Note: the PDK is modified. The flow below ran on IHP SG13G2 with a modified .lib file, in which the cells' delays, pin capacitances and power were randomly rescaled. The results are therefore not those of the original IHP SG13G2. The other PDK files (.lef, .gds, wire RC) are unchanged.

==> src/rtl/rf_pkg.sv <==
// Shared defaults and port-count limits for the multi-ported register file.
package rf_pkg;
  localparam int RF_DATA_W = 32;
  localparam int RF_ADDR_W = 5;
  localparam int RF_MAX_RD = 4;
  localparam int RF_MAX_WR = 2;
endpackage

==> src/rtl/rf_read_port.sv <==
// One registered read port. Write-first bypass forwards same-cycle write data.
module rf_read_port
  import rf_pkg::*;
#(
  parameter int DATA_W   = RF_DATA_W,
  parameter int ADDR_W   = RF_ADDR_W,
  parameter int NUM_WR   = 1,
  parameter int ZERO_REG = 1
) (
  input  logic                     clk,
  input  logic                     rst,
  input  logic                     rd_en_i,
  input  logic [ADDR_W-1:0]        rd_addr_i,
  input  logic [DATA_W-1:0]        mem_data_i,
  input  logic [NUM_WR-1:0]        wr_act_i,
  input  logic [NUM_WR*ADDR_W-1:0] wr_addr_i,
  input  logic [NUM_WR*DATA_W-1:0] wr_data_i,
  output logic [DATA_W-1:0]        rd_data_o,
  output logic                     rd_valid_o
);
  logic [DATA_W-1:0] rd_data_d, rd_data_q;
  logic              rd_valid_q;

  // Higher-numbered write ports are scanned last so they win the bypass.
  always_comb begin
    rd_data_d = mem_data_i;
    for (int w = 0; w < NUM_WR; w++) begin
      if (wr_act_i[w] && (wr_addr_i[w*ADDR_W +: ADDR_W] == rd_addr_i))
        rd_data_d = wr_data_i[w*DATA_W +: DATA_W];
    end
    if ((ZERO_REG != 0) && (rd_addr_i == '0))
      rd_data_d = '0;
  end

  always_ff @(posedge clk) begin
    if (rst) begin
      rd_data_q  <= '0;
      rd_valid_q <= 1'b0;
    end else begin
      rd_valid_q <= rd_en_i;
      if (rd_en_i)
        rd_data_q <= rd_data_d;
    end
  end

  assign rd_data_o  = rd_data_q;
  assign rd_valid_o = rd_valid_q;
endmodule

==> src/rtl/reg_file_mp.sv <==
// Multi-ported register file: NUM_WR write ports (last port wins), NUM_RD
// registered read ports with write-first bypass, optional hardwired zero entry.
module reg_file_mp
  import rf_pkg::*;
#(
  parameter int DATA_W   = RF_DATA_W,
  parameter int ADDR_W   = RF_ADDR_W,
  parameter int NUM_RD   = 2,
  parameter int NUM_WR   = 1,
  parameter int ZERO_REG = 1
) (
  input  logic                     clk,
  input  logic                     rst,
  input  logic [NUM_RD-1:0]        rd_en,
  input  logic [NUM_RD*ADDR_W-1:0] rd_addr,
  output logic [NUM_RD*DATA_W-1:0] rd_data,
  output logic [NUM_RD-1:0]        rd_valid,
  input  logic [NUM_WR-1:0]        wr_en,
  input  logic [NUM_WR*ADDR_W-1:0] wr_addr,
  input  logic [NUM_WR*DATA_W-1:0] wr_data,
  output logic                     wr_conflict
);
  localparam int DEPTH = 2 ** ADDR_W;

  logic [DATA_W-1:0] mem_q [DEPTH];
  logic [NUM_WR-1:0] wr_act;
  logic              conflict_d, conflict_q;

  // A write to entry 0 is dropped entirely when it is hardwired, so it can
  // neither update storage, bypass, nor flag a conflict.
  always_comb begin
    wr_act = '0;
    for (int w = 0; w < NUM_WR; w++)
      wr_act[w] = wr_en[w] && !((ZERO_REG != 0) && (wr_addr[w*ADDR_W +: ADDR_W] == '0));
  end

  generate
    if (NUM_WR == 2) begin : g_conf
      assign conflict_d = wr_act[0] && wr_act[1] &&
                          (wr_addr[0 +: ADDR_W] == wr_addr[ADDR_W +: ADDR_W]);
    end else begin : g_noconf
      assign conflict_d = 1'b0;
    end
  endgenerate

  always_ff @(posedge clk) begin
    if (rst) begin
      for (int i = 0; i < DEPTH; i++)
        mem_q[i] <= '0;
      conflict_q <= 1'b0;
    end else begin
      for (int w = 0; w < NUM_WR; w++) begin
        if (wr_act[w])
          mem_q[wr_addr[w*ADDR_W +: ADDR_W]] <= wr_data[w*DATA_W +: DATA_W];
      end
      conflict_q <= conflict_d;
    end
  end

  assign wr_conflict = conflict_q;

  generate
    for (genvar p = 0; p < NUM_RD; p++) begin : g_rd
      rf_read_port #(
        .DATA_W  (DATA_W),
        .ADDR_W  (ADDR_W),
        .NUM_WR  (NUM_WR),
        .ZERO_REG(ZERO_REG)
      ) u_rd (
        .clk       (clk),
        .rst       (rst),
        .rd_en_i   (rd_en[p]),
        .rd_addr_i (rd_addr[p*ADDR_W +: ADDR_W]),
        .mem_data_i(mem_q[rd_addr[p*ADDR_W +: ADDR_W]]),
        .wr_act_i  (wr_act),
        .wr_addr_i (wr_addr),
        .wr_data_i (wr_data),
        .rd_data_o (rd_data[p*DATA_W +: DATA_W]),
        .rd_valid_o(rd_valid[p])
      );
    end
  endgenerate
endmodule

==> config.mk <==
export PLATFORM = ihp-sg13g2
export DESIGN_NAME = reg_file_mp
export DESIGN_NICKNAME = d
export VERILOG_FILES = /design/src/rtl/rf_pkg.sv /design/src/rtl/rf_read_port.sv /design/src/rtl/reg_file_mp.sv
export SDC_FILE = /design/constraint.sdc
export NUM_CORES = 2
export LEC_CHECK = 0
export ABC_AREA = 1
export BUFFER_PORTS_ARGS = -buffer_cell sg13g2_buf_4
export CAP_MARGIN = 20
export CORE_MARGIN = 18
export CORE_UTILIZATION = 68
export CTS_BUF_LIST = sg13g2_buf_4 sg13g2_buf_8 sg13g2_buf_16
export CTS_CLUSTER_DIAMETER = 60
export CTS_CLUSTER_SIZE = 5
export DETAILED_ROUTE_END_ITERATION = 8
export LIB_FILES = /design/modified/sg13g2_stdcell_typ_1p20V_25C.lib
export PLACE_DENSITY = 0.94
export SYNTH_ARGS = -nofsm -noshare
export SYNTH_HDL_FRONTEND = slang
export SYNTH_SLANG_ARGS = --single-unit
==> constraint.sdc <==
create_clock -name clk -period 6.82 [get_ports clk]
set_input_delay 1.023 -clock clk [delete_from_list [all_inputs] [get_ports clk]]
set_output_delay 1.023 -clock clk [all_outputs]
set_load 0.005 [all_outputs]
==> ihp-sg13g2_excerpts/config.mk <==
# Excerpt of ihp-sg13g2/config.mk
# A value set with ?= is a default, which the design's own settings replace.
export DONT_USE_CELLS += \
sg13g2_lgcp_1 \
sg13g2_sighold \
sg13g2_slgcp_1 \
sg13g2_dfrbp_2
export IO_PLACER_V ?= Metal2
export IO_PLACER_H ?= Metal3
export CORE_MARGIN ?= 17.5
export PLACE_DENSITY ?= 0.65
export MIN_ROUTING_LAYER    ?= Metal2
export MAX_ROUTING_LAYER    ?= Metal5
==> ihp-sg13g2_excerpts/tech.lef <==
# Excerpt of ihp-sg13g2/lef/sg13g2_tech.lef
LAYER Metal1
  TYPE ROUTING ;
  DIRECTION HORIZONTAL ;
  PITCH 0.42 ;
  WIDTH 0.16 ;
END Metal1
LAYER Metal2
  TYPE ROUTING ;
  DIRECTION VERTICAL ;
  PITCH 0.48 ;
  WIDTH 0.20 ;
END Metal2
LAYER Metal3
  TYPE ROUTING ;
  DIRECTION HORIZONTAL ;
  PITCH 0.42 ;
  WIDTH 0.20 ;
END Metal3
LAYER Metal4
  TYPE ROUTING ;
  DIRECTION VERTICAL ;
  PITCH 0.48 ;
  WIDTH 0.20 ;
END Metal4
LAYER Metal5
  TYPE ROUTING ;
  DIRECTION HORIZONTAL ;
  PITCH 0.42 ;
  WIDTH 0.20 ;
END Metal5
# Excerpt of ihp-sg13g2/lef/sg13g2_stdcell.lef
SITE CoreSite
  CLASS CORE ;
  SIZE 0.48 BY 3.78 ;
END CoreSite
==> ihp-sg13g2_excerpts/setRC.tcl <==
# Excerpt of ihp-sg13g2/setRC.tcl
# kohm/um and pF/um, for estimates until the routed wires are extracted.
set_layer_rc -layer Metal2 -resistance 2.53519E-03 -capacitance 1.69121E-04
set_layer_rc -layer Metal3 -resistance 1.54329E-03 -capacitance 1.82832E-04
set_layer_rc -layer Metal4 -resistance 6.31424E-04 -capacitance 1.66454E-04
set_layer_rc -layer Metal5 -resistance 6.84051E-04 -capacitance 8.57431E-05
set_wire_rc -signal -resistance 2.07259E-03 -capacitance 1.73072E-04
set_wire_rc -clock -resistance 2.48603E-03 -capacitance 1.44812E-04
==> ihp-sg13g2_excerpts/modified/cells.lib <==
/* modified .lib: these are not the original PDK's values */
/* Excerpt of the modified library that the flow read. Cells: for some kinds of gate, the type with
   the most total area after synthesis. It also covers part of the worst setup path after layout.
   Delay tables are given for some arcs of that path, cut to the rows and columns near its slews and
   loads. The other tables are samples, cut to their first index points. Everything else is left
   out. */
/* /design/modified/sg13g2_stdcell_typ_1p20V_25C.lib (modified) */
library (sg13g2_stdcell_typ_1p20V_25C) {
  delay_model : table_lookup;
  capacitive_load_unit (1,pf);
  leakage_power_unit : "1pW";
  time_unit : "1ns";
  voltage_unit : "1V";
  nom_voltage : 1.2;
  power_lut_template (POWER_7x7ds1) {
    variable_1 : input_transition_time;
    variable_2 : total_output_net_capacitance;
  }
  lu_table_template (TIMING_DELAY_7x7ds1) {
    variable_1 : input_net_transition;
    variable_2 : total_output_net_capacitance;
  }
  power_lut_template (passive_POWER_7x1ds1) {
    variable_1 : input_transition_time;
  }
  cell (sg13g2_a22oi_1) {
    area : 10.8486;
    cell_leakage_power : 73.5985;
    pin (Y) {
      direction : "output";
      function : "!((A1*A2)+(B1*B2))";
      timing () {
        related_pin : "A1";
        timing_sense : negative_unate;
        timing_type : combinational;
        cell_rise (TIMING_DELAY_7x7ds1) {
          index_1 ("0.0186, 0.0966");
          index_2 ("0.001, 0.0234, 0.039");
          values ( \
            "0.103825, 0.356256, 0.529423", \
            "0.157494, 0.420204, 0.594086" \
          );
        }
      }
    }
    pin (A1) {
      direction : "input";
      capacitance : 0.00307257;
    }
    pin (A2) {
      direction : "input";
      capacitance : 0.00306473;
    }
    pin (B1) {
      direction : "input";
      capacitance : 0.00300749;
    }
    pin (B2) {
      direction : "input";
      capacitance : 0.00298524;
    }
  }
  cell (sg13g2_and3_1) {
    area : 12.7008;
    cell_leakage_power : 54.2649;
    pin (X) {
      direction : "output";
      function : "(A*B*C)";
      timing () {
        related_pin : "A";
        timing_sense : positive_unate;
        timing_type : combinational;
        cell_rise (TIMING_DELAY_7x7ds1) {
          index_1 ("0.0186, 0.0966");
          index_2 ("0.001, 0.0234");
          values ( \
            "0.12676, 0.233366", \
            "0.171597, 0.278923" \
          );
        }
      }
    }
    pin (A) {
      direction : "input";
      capacitance : 0.00306822;
    }
    pin (B) {
      direction : "input";
      capacitance : 0.00304244;
    }
    pin (C) {
      direction : "input";
      capacitance : 0.0030522;
    }
  }
  cell (sg13g2_buf_1) {
    area : 7.2576;
    pin (X) {
      direction : "output";
      function : "A";
      timing () {
        related_pin : "A";
        timing_sense : positive_unate;
        timing_type : combinational;
        cell_rise (TIMING_DELAY_7x7ds1) {
          index_1 ("0.0966, 0.174, 0.3294, 0.6408, 1.263");
          index_2 ("0.0234, 0.039, 0.0648");
          values ( \
            "0.234288, 0.302814, 0.415563", \
            "0.268123, 0.336519, 0.449458", \
            "0.318245, 0.386512, 0.498941", \
            "0.390943, 0.458624, 0.57091", \
            "0.49482, 0.562379, 0.673769" \
          );
        }
      }
    }
    pin (A) {
      direction : "input";
      capacitance : 0.00221812;
    }
  }
  cell (sg13g2_buf_8) {
    area : 23.5872;
    cell_leakage_power : 256.295;
    pin (X) {
      direction : "output";
      function : "A";
    }
    pin (A) {
      direction : "input";
      capacitance : 0.00839446;
    }
  }
  cell (sg13g2_dfrbpq_1) {
    area : 48.9888;
    cell_leakage_power : 265.468;
    pin (Q) {
      direction : "output";
      function : "IQ";
      timing () {
        related_pin : "CLK";
        timing_sense : non_unate;
        timing_type : rising_edge;
        cell_rise (TIMING_DELAY_7x7ds1) {
          index_1 ("0.0186, 0.0966, 0.174");
          index_2 ("0.001, 0.0234");
          values ( \
            "0.307935, 0.436465", \
            "0.38195, 0.511613", \
            "0.432517, 0.561943" \
          );
        }
      }
    }
    pin (CLK) {
      direction : "input";
      capacitance : 0.00362828;
      internal_power () {
        rise_power (passive_POWER_7x1ds1) {
          index_1 ("0.0186, 0.0966");
          values ( \
            "0.00806416, 0.00778216" \
          );
        }
      }
    }
    pin (D) {
      direction : "input";
      capacitance : 0.0018597;
    }
    pin (RESET_B) {
      direction : "input";
      capacitance : 0.00666352;
    }
    ff (IQ,IQN) {
      clear : "RESET_B'";
      clocked_on : "CLK";
      next_state : "D";
    }
  }
  cell (sg13g2_inv_1) {
    area : 5.4432;
    cell_leakage_power : 28.9815;
    pin (Y) {
      direction : "output";
      function : "!(A)";
      internal_power () {
        related_pin : "A";
        rise_power (POWER_7x7ds1) {
          index_1 ("0.0186, 0.0966");
          index_2 ("0.001, 0.0234");
          values ( \
            "0.000956573, 0.00123009", \
            "0.00095629, 0.00107784" \
          );
        }
      }
    }
    pin (A) {
      direction : "input";
      capacitance : 0.00306817;
    }
  }
  cell (sg13g2_inv_2) {
    area : 7.2576;
    pin (Y) {
      direction : "output";
      function : "!(A)";
      timing () {
        related_pin : "A";
        timing_sense : negative_unate;
        timing_type : combinational;
        cell_rise (TIMING_DELAY_7x7ds1) {
          index_1 ("0.0186, 0.0966, 0.174");
          index_2 ("0.001, 0.0468, 0.078");
          values ( \
            "0.0228887, 0.107907, 0.163263", \
            "0.0430893, 0.162196, 0.219772", \
            "0.0528979, 0.204934, 0.26942" \
          );
        }
      }
    }
    pin (A) {
      direction : "input";
      capacitance : 0.00607212;
    }
  }
  cell (sg13g2_nand2_1) {
    area : 7.2576;
    cell_leakage_power : 37.373;
    pin (Y) {
      direction : "output";
      function : "!(A*B)";
      timing () {
        related_pin : "A";
        timing_sense : negative_unate;
        timing_type : combinational;
        cell_rise (TIMING_DELAY_7x7ds1) {
          index_1 ("0.0186, 0.0966, 0.174");
          index_2 ("0.001, 0.0234");
          values ( \
            "0.040438, 0.154611", \
            "0.077796, 0.230533", \
            "0.0964392, 0.290688" \
          );
        }
      }
    }
    pin (A) {
      direction : "input";
      capacitance : 0.00366513;
    }
    pin (B) {
      direction : "input";
      capacitance : 0.00378221;
    }
  }
  cell (sg13g2_nor2_1) {
    area : 7.2576;
    cell_leakage_power : 65.5096;
    pin (Y) {
      direction : "output";
      function : "!(A+B)";
      timing () {
        related_pin : "A";
        timing_sense : negative_unate;
        timing_type : combinational;
        cell_fall (TIMING_DELAY_7x7ds1) {
          index_1 ("0.174, 0.3294");
          index_2 ("0.001, 0.0234");
          values ( \
            "0.0798155, 0.190374", \
            "0.104029, 0.25446" \
          );
        }
      }
      internal_power () {
        related_pin : "B";
        rise_power (POWER_7x7ds1) {
          index_1 ("0.0186, 0.0966, 0.174");
          index_2 ("0.001, 0.0234, 0.039");
          values ( \
            "0.00191086, 0.00226826, 0.00227041", \
            "0.0018395, 0.00205158, 0.00208197", \
            "0.00197131, 0.00203266, 0.00204895" \
          );
        }
      }
    }
    pin (A) {
      direction : "input";
      capacitance : 0.00370963;
    }
    pin (B) {
      direction : "input";
      capacitance : 0.00356125;
    }
  }
  cell (sg13g2_nor3_1) {
    area : 9.072;
    pin (Y) {
      direction : "output";
      function : "!(A+B+C)";
      timing () {
        related_pin : "A";
        timing_sense : negative_unate;
        timing_type : combinational;
        cell_fall (TIMING_DELAY_7x7ds1) {
          index_1 ("0.0966, 0.174");
          index_2 ("0.001, 0.0234");
          values ( \
            "0.0708068, 0.150808", \
            "0.0929779, 0.194142" \
          );
        }
      }
    }
    pin (A) {
      direction : "input";
      capacitance : 0.0036734;
    }
    pin (B) {
      direction : "input";
      capacitance : 0.00368716;
    }
    pin (C) {
      direction : "input";
      capacitance : 0.00353649;
    }
  }
  cell (sg13g2_o21ai_1) {
    area : 9.072;
    cell_leakage_power : 81.0496;
    pin (Y) {
      direction : "output";
      function : "!((A1+A2)*B1)";
      timing () {
        related_pin : "A1";
        timing_sense : negative_unate;
        timing_type : combinational;
        cell_rise (TIMING_DELAY_7x7ds1) {
          index_1 ("0.0186, 0.0966");
          index_2 ("0.001, 0.0234");
          values ( \
            "0.0895676, 0.29966", \
            "0.127767, 0.343083" \
          );
        }
      }
    }
    pin (A1) {
      direction : "input";
      capacitance : 0.00458531;
    }
    pin (A2) {
      direction : "input";
      capacitance : 0.00454322;
    }
    pin (B1) {
      direction : "input";
      capacitance : 0.0043651;
    }
  }
  cell (sg13g2_tiehi) {
    area : 7.2576;
    cell_leakage_power : 22.6458;
    pin (L_HI) {
      direction : "output";
      function : "1";
    }
  }
  cell (sg13g2_xor2_1) {
    area : 14.5152;
    cell_leakage_power : 107.194;
    pin (X) {
      direction : "output";
      function : "(A^B)";
      timing () {
        related_pin : "A";
        timing_sense : non_unate;
        timing_type : combinational;
        cell_rise (TIMING_DELAY_7x7ds1) {
          index_1 ("0.0186, 0.0966");
          index_2 ("0.001, 0.0234, 0.039");
          values ( \
            "0.0622498, 0.202107, 0.297895", \
            "0.09258, 0.237193, 0.333293" \
          );
        }
      }
    }
    pin (A) {
      direction : "input";
      capacitance : 0.00712413;
    }
    pin (B) {
      direction : "input";
      capacitance : 0.00636816;
    }
  }
}
Results with the modified .lib:
# Cells and area after synthesis, for the excerpt's cell types
[synth_cell_usage] cell="dfrbpq_1" n=1058 total_area_um2=51830.2
[synth_cell_usage] cell="nor2_1" n=2705 total_area_um2=19631.8
[synth_cell_usage] cell="nor3_1" n=1250 total_area_um2=11340.0
[synth_cell_usage] cell="inv_1" n=1244 total_area_um2=6771.3
[synth_cell_usage] cell="a22oi_1" n=608 total_area_um2=6595.9
[synth_cell_usage] cell="buf_8" n=178 total_area_um2=4198.5
[synth_cell_usage] cell="buf_1" n=150 total_area_um2=1088.6
[synth_cell_usage] cell="o21ai_1" n=90 total_area_um2=816.5
[synth_cell_usage] cell="nand2_1" n=62 total_area_um2=450.0
[synth_cell_usage] cell="and3_1" n=13 total_area_um2=165.1
[synth_cell_usage] cell="xor2_1" n=7 total_area_um2=101.6
[synth_cell_usage] cell="inv_2" n=11 total_area_um2=79.8
[synth_cell_usage] cell="tiehi" n=1 total_area_um2=7.3
[synth_cell_usage] cell="other types (18)" n=1578 total_area_um2=18828.0
[synth_cell_usage] cell="all cells" n=8955 total_area_um2=121904.7

# Worst setup path after layout, arc by arc
# Loads are pin plus wire capacitance. Wire resistance can move a delay away from a plain table lookup.
[layout_launch] path_type="in2reg" port_arrival_ns=1.0230
[layout_path_arcs] cell="buf_4" pins="A -> X" edge_in_out="fall -> fall" wire_delay_in_ns=0.0002 input_transition_ns=0.0005 load_cap_pF=0.0572 cell_delay_ns=0.1430
[layout_path_arcs] cell="inv_2" pins="A -> Y" edge_in_out="fall -> rise" wire_delay_in_ns=0.0042 input_transition_ns=0.0902 load_cap_pF=0.0449 cell_delay_ns=0.1518
[layout_path_arcs] cell="buf_1" pins="A -> X" edge_in_out="rise -> rise" wire_delay_in_ns=0.0017 input_transition_ns=0.1426 load_cap_pF=0.0414 cell_delay_ns=0.3332
[layout_path_arcs] cell="buf_1" pins="A -> X" edge_in_out="rise -> rise" wire_delay_in_ns=0.0005 input_transition_ns=0.2731 load_cap_pF=0.0638 cell_delay_ns=0.4744
[layout_path_arcs] cell="buf_1" pins="A -> X" edge_in_out="rise -> rise" wire_delay_in_ns=0.0042 input_transition_ns=0.4147 load_cap_pF=0.0544 cell_delay_ns=0.4727
[layout_path_arcs] cell="buf_1" pins="A -> X" edge_in_out="rise -> rise" wire_delay_in_ns=0.0012 input_transition_ns=0.3559 load_cap_pF=0.0456 cell_delay_ns=0.4204
[layout_path_arcs] cell="buf_1" pins="A -> X" edge_in_out="rise -> rise" wire_delay_in_ns=0.0014 input_transition_ns=0.3005 load_cap_pF=0.0537 cell_delay_ns=0.4407
[layout_path_arcs] cell="buf_1" pins="A -> X" edge_in_out="rise -> rise" wire_delay_in_ns=0.0013 input_transition_ns=0.3513 load_cap_pF=0.0249 cell_delay_ns=0.3296
[layout_path_arcs] cell="buf_1" pins="A -> X" edge_in_out="rise -> rise" wire_delay_in_ns=0.0003 input_transition_ns=0.1720 load_cap_pF=0.0512 cell_delay_ns=0.3888
[layout_path_arcs] cell="nor2_1" pins="B -> Y" edge_in_out="rise -> fall" wire_delay_in_ns=0.0004 input_transition_ns=0.3351 load_cap_pF=0.0141 cell_delay_ns=0.1798
[layout_path_arcs] cell="nor3_1" pins="C -> Y" edge_in_out="fall -> rise" wire_delay_in_ns=0.0003 input_transition_ns=0.1361 load_cap_pF=0.0147 cell_delay_ns=0.2620
[layout_path_arcs] cell="nor2_1" pins="A -> Y" edge_in_out="rise -> fall" wire_delay_in_ns=0.0003 input_transition_ns=0.2705 load_cap_pF=0.0048 cell_delay_ns=0.1178
[layout_path_arcs] cell="nor2_1" pins="B -> Y" edge_in_out="fall -> rise" wire_delay_in_ns=0.0000 input_transition_ns=0.0805 load_cap_pF=0.0098 cell_delay_ns=0.1315
[layout_path_arcs] cell="nor3_1" pins="A -> Y" edge_in_out="rise -> fall" wire_delay_in_ns=0.0002 input_transition_ns=0.1679 load_cap_pF=0.0058 cell_delay_ns=0.1127
[layout_path_arcs] cell="nor2_1" pins="A -> Y" edge_in_out="fall -> rise" wire_delay_in_ns=0.0000 input_transition_ns=0.0725 load_cap_pF=0.0140 cell_delay_ns=0.1649
[layout_path_arcs] cell="nor2_1" pins="B -> Y" edge_in_out="rise -> fall" wire_delay_in_ns=0.0004 input_transition_ns=0.1698 load_cap_pF=0.0118 cell_delay_ns=0.1216
[layout_path_arcs] cell="nor2b_1" pins="A -> Y" edge_in_out="fall -> rise" wire_delay_in_ns=0.0003 input_transition_ns=0.1069 load_cap_pF=0.0111 cell_delay_ns=0.1519
[layout_path_arcs] cell="nor2_1" pins="B -> Y" edge_in_out="rise -> fall" wire_delay_in_ns=0.0002 input_transition_ns=0.1411 load_cap_pF=0.0062 cell_delay_ns=0.0848
[layout_path_arcs] cell="nor2_1" pins="B -> Y" edge_in_out="fall -> rise" wire_delay_in_ns=0.0001 input_transition_ns=0.0575 load_cap_pF=0.0044 cell_delay_ns=0.0811
[layout_path_end] t_arrival_ns=5.6029 required_time_ns=7.2970 setup_slack_ns=1.6941

Results with the modified .lib:
==> metrics.md <==
| Metric | Value |
|---|---|
| Fin crit share | 75.2% |
| Syn Area/Cell | 13.6 um2 |
| HP Class | in2reg |
| Final WL | 441 mm |
| CTS H-Tree Depth | 5 |
| Worst EP arrival | ~5.6 ns |
| Power Dens Cells | approximately 120 nW/um2 |
| Yosys top cell by area | dfrbpq_1 |
| Hold Crit Depth | 3 |
| Final min period | roughly 5.1 ns |
| Status | finished with violations |
| Yosys warning total | 1 |
| Drt drc | 0 |
| CTS sink cnt | 1058 |
| PostCTS Resize Cnt | 0 |
| Wire length on Metal2 | 144 mm |
| NumNets Final | 10600 |
| Skew final | 0.0253 ns |
| Share of cells above drive strength 1 | 8.01% |
| Endpoints failing setup | 0 |
| Failing checks | fanout limit |
| FF-to-FF End | g_rd[1].u_rd.rd_data_o[10] |
| CP startpoint kind | primary input |
| Area Growth Syn to Fin | 13.9% |
| Initial antenna violation count | 0 |
| Final slew viol count | 0 |
| Dpl cell area | 126000 um2 |
| Hold worst-path end | g_rd[0].u_rd.rd_data_o[24] |
| Core area | roughly 180000 um2 |
| Synth Flop Type | dfrbpq_1 |
| Crit Path Class | in2reg |
| # port buffers | 117 |
| Synth area leaders | dfrbpq_1 (43%), nor2_1 (16%), nor3_1 (9.3%) |
| N_diodes | 0 |
| Longest Clk Path Bufs | 4 |
| Normalized max-slew margin | 54.9% |
| Synthesized area | 122000 um2 |
| Most common cell after layout, fill and taps aside | nor2_1 |
| Max-fanout violation count | 1 |
| DR vias/cell | 7.65 |
| I/O pins | about 120 |
| First-pass GRT wire length | 622 mm |
| GRT Util Overall | 26.1% |
| Rows | roughly 110 |
| GP Congestion | 0.633 |
| Initial core utilization | between 60 and 70% |
| Tap cells | 0 |
| Maximum clock rate | approximately 200 MHz |
| Worst-skew pair later-pin latency | 0.76 ns |
| RR Startpoint | mem_q[2][10] |
| Slew @ Worst Pin | roughly 1.1 ns |
| Wire per inst | about 42 um |
| Die width | 459 um |
| Hold-fix buffers, CTS | 0 |
| Clk root buf | buf_16 |
| Leak | 1680 nW |
| Max Cap Viol | 0 |
| Max Used Layer | Metal5 |
| Post-synthesis cell type count | 31 |
| Part of the Yosys area used for sequential elements | 42.5% |
| Most frequent cells in the layout | nor2_1 (2705), nor3_1 (1250), inv_1 (1244) |
| Fin area | 139000 um2 |
| TritonCTS clock tree | done |
| Die height | between 400 and 500 um |
| DRT antenna net count | 0 |
| Grt total ovfl | 0 |
| Die Footprint | 211000 um2 |
| Vias | 81000 |
| Routed wl Metal4 | 108 mm |
| Worst R2R Setup Slack | just over 4 ns |
| Unrepaired setup endpoints after global routing | false |
| Largest net degree at the start of global routing | 17 |
| CP Capture Type | flip-flop |
| HP Start | rst |
| Postcts setup bufs | 0 |
| CTS Buf Count | between 200 and 300 |
| DP HPWL | 285 mm |
| Post-synth top area share | 42.5% |
| Routed wl Metal3 | 166 mm |
| CP startpoint | rd_addr[5] |
| Synth Register Bits | 1058 |
| Initial DRC count | between 10000 and 15000 |
| R2R depth | 11 |
| Worst vdd ir | 2.75 mV |
| Synth Instances | 8955 |
| Vias in the first global route | 73500 |
| Final hold viol count | 0 |
| Critical Path Fanout Max | 8 |
| Req. time, crit path | 7.30 ns |
| Final setup TNS | 0 ns |
| TritonRoute pass-1 iters | 8 |
| Clock slew at reported path FFs | 0.04 ns |
## power by group
group | switching [W] | internal [W]
Sequential | 0.0000496 | 0.00617
Clock | 0.00274 | 0.00568
Combinational | 0.00114 | 0.000322
Total | 0.00394 | 0.0122
## Yosys cell counts, types with 7 or more instances
master,number
a22oi_1,608
and3_1,13
a21oi_1,272
buf_1,150
inv_1,1244
nor2b_1,353
buf_4,181
nor3_1,1250
buf_16,38
buf_8,178
buf_2,276
nor4_1,18
inv_2,11
nand2_1,62
a21oi_2,360
nor2_2,43
nand3_1,9
nor2_1,2705
o21ai_1,90
xor2_1,7
dfrbpq_1,1058
inv_4,15
## worst max-delay path, stage by stage
cell,delay [ns]
buf_4,0.14
inv_2,0.15
buf_1,0.33
buf_1,0.47
buf_1,0.47
buf_1,0.42
buf_1,0.44
buf_1,0.33
buf_1,0.39
nor2_1,0.18
nor3_1,0.26
nor2_1,0.12
nor2_1,0.13
nor3_1,0.11
nor2_1,0.16
nor2_1,0.12
nor2b_1,0.15
nor2_1,0.08
nor2_1,0.08
## per-layer routing
metal   vias to the layer above  GRT usage [%]
Metal5                        -           2.55
Metal2                    34600           53.8
Metal4                     2221           13.5
Metal3                    12700           37.1
Metal1                    31500              -
## registers in the layout, indices dropped and copies added (netlist names)
register and count:
g_rd.u_rd.rd_data_o 64, g_rd.u_rd.rd_valid_o 2, mem_q 992
## per-stage QoR
step | total power [W] | std cells | utilization [%] | hold WS [ns] | setup slack, ns
4_1_cts | 0.0158 | 10600 | 78.3 | 0.516 | 2.09
2_1_floorplan | 0.00721 | 10000 | - | 0.590 | 3.95
3_5_place_dp | 0.00756 | 10300 | 71.3 | 0.624 | 1.51
3_3_place_gp | 0.00752 | 10300 | 71.3 | 0.614 | 1.67
5_1_grt | 0.0163 | 10600 | 78.3 | 0.477 | 1.83
6_report | 0.0161 | 10600 | 78.3 | 0.644 | 1.69
## worst max-delay path by stage
stage	endpoint	slack, ns	cells after the start
6_report	g_rd[1].u_rd.rd_data_o[19]	1.69	19
4_1_cts	g_rd[0].u_rd.rd_data_o[10]	2.09	18
2_1_floorplan	mem_q[21][14]	3.95	13
5_1_grt	g_rd[1].u_rd.rd_data_o[19]	1.83	19
3_5_place_dp	g_rd[0].u_rd.rd_data_o[29]	1.51	14
3_3_place_gp	g_rd[0].u_rd.rd_data_o[29]	1.67	14
## cell type report
cell class,count,area [um2]
Sequential cell,1058,51800
Tie cell,1059,7690
Clock buffer,276,12400
Multi-Input combinational cell,5801,50900
Timing Repair Buffer,1119,9010
Inverter,1271,7030
Clock inverter,3,32.7
Fill cell,5626,38500
## logic make-up after synthesis
group / Yosys count / share of synthesized area, %
AO/OA/AOI/OAI: 1330 / 12.4
XOR/XNOR: 10 / 0.119
buffers and inverters: 2094 / 15.7
flip-flops: 1058 / 42.5
other: 2 / 0.0119
AND/OR/NAND/NOR: 4461 / 29.2
No activity file was read; power rests on OpenSTA's default activity.
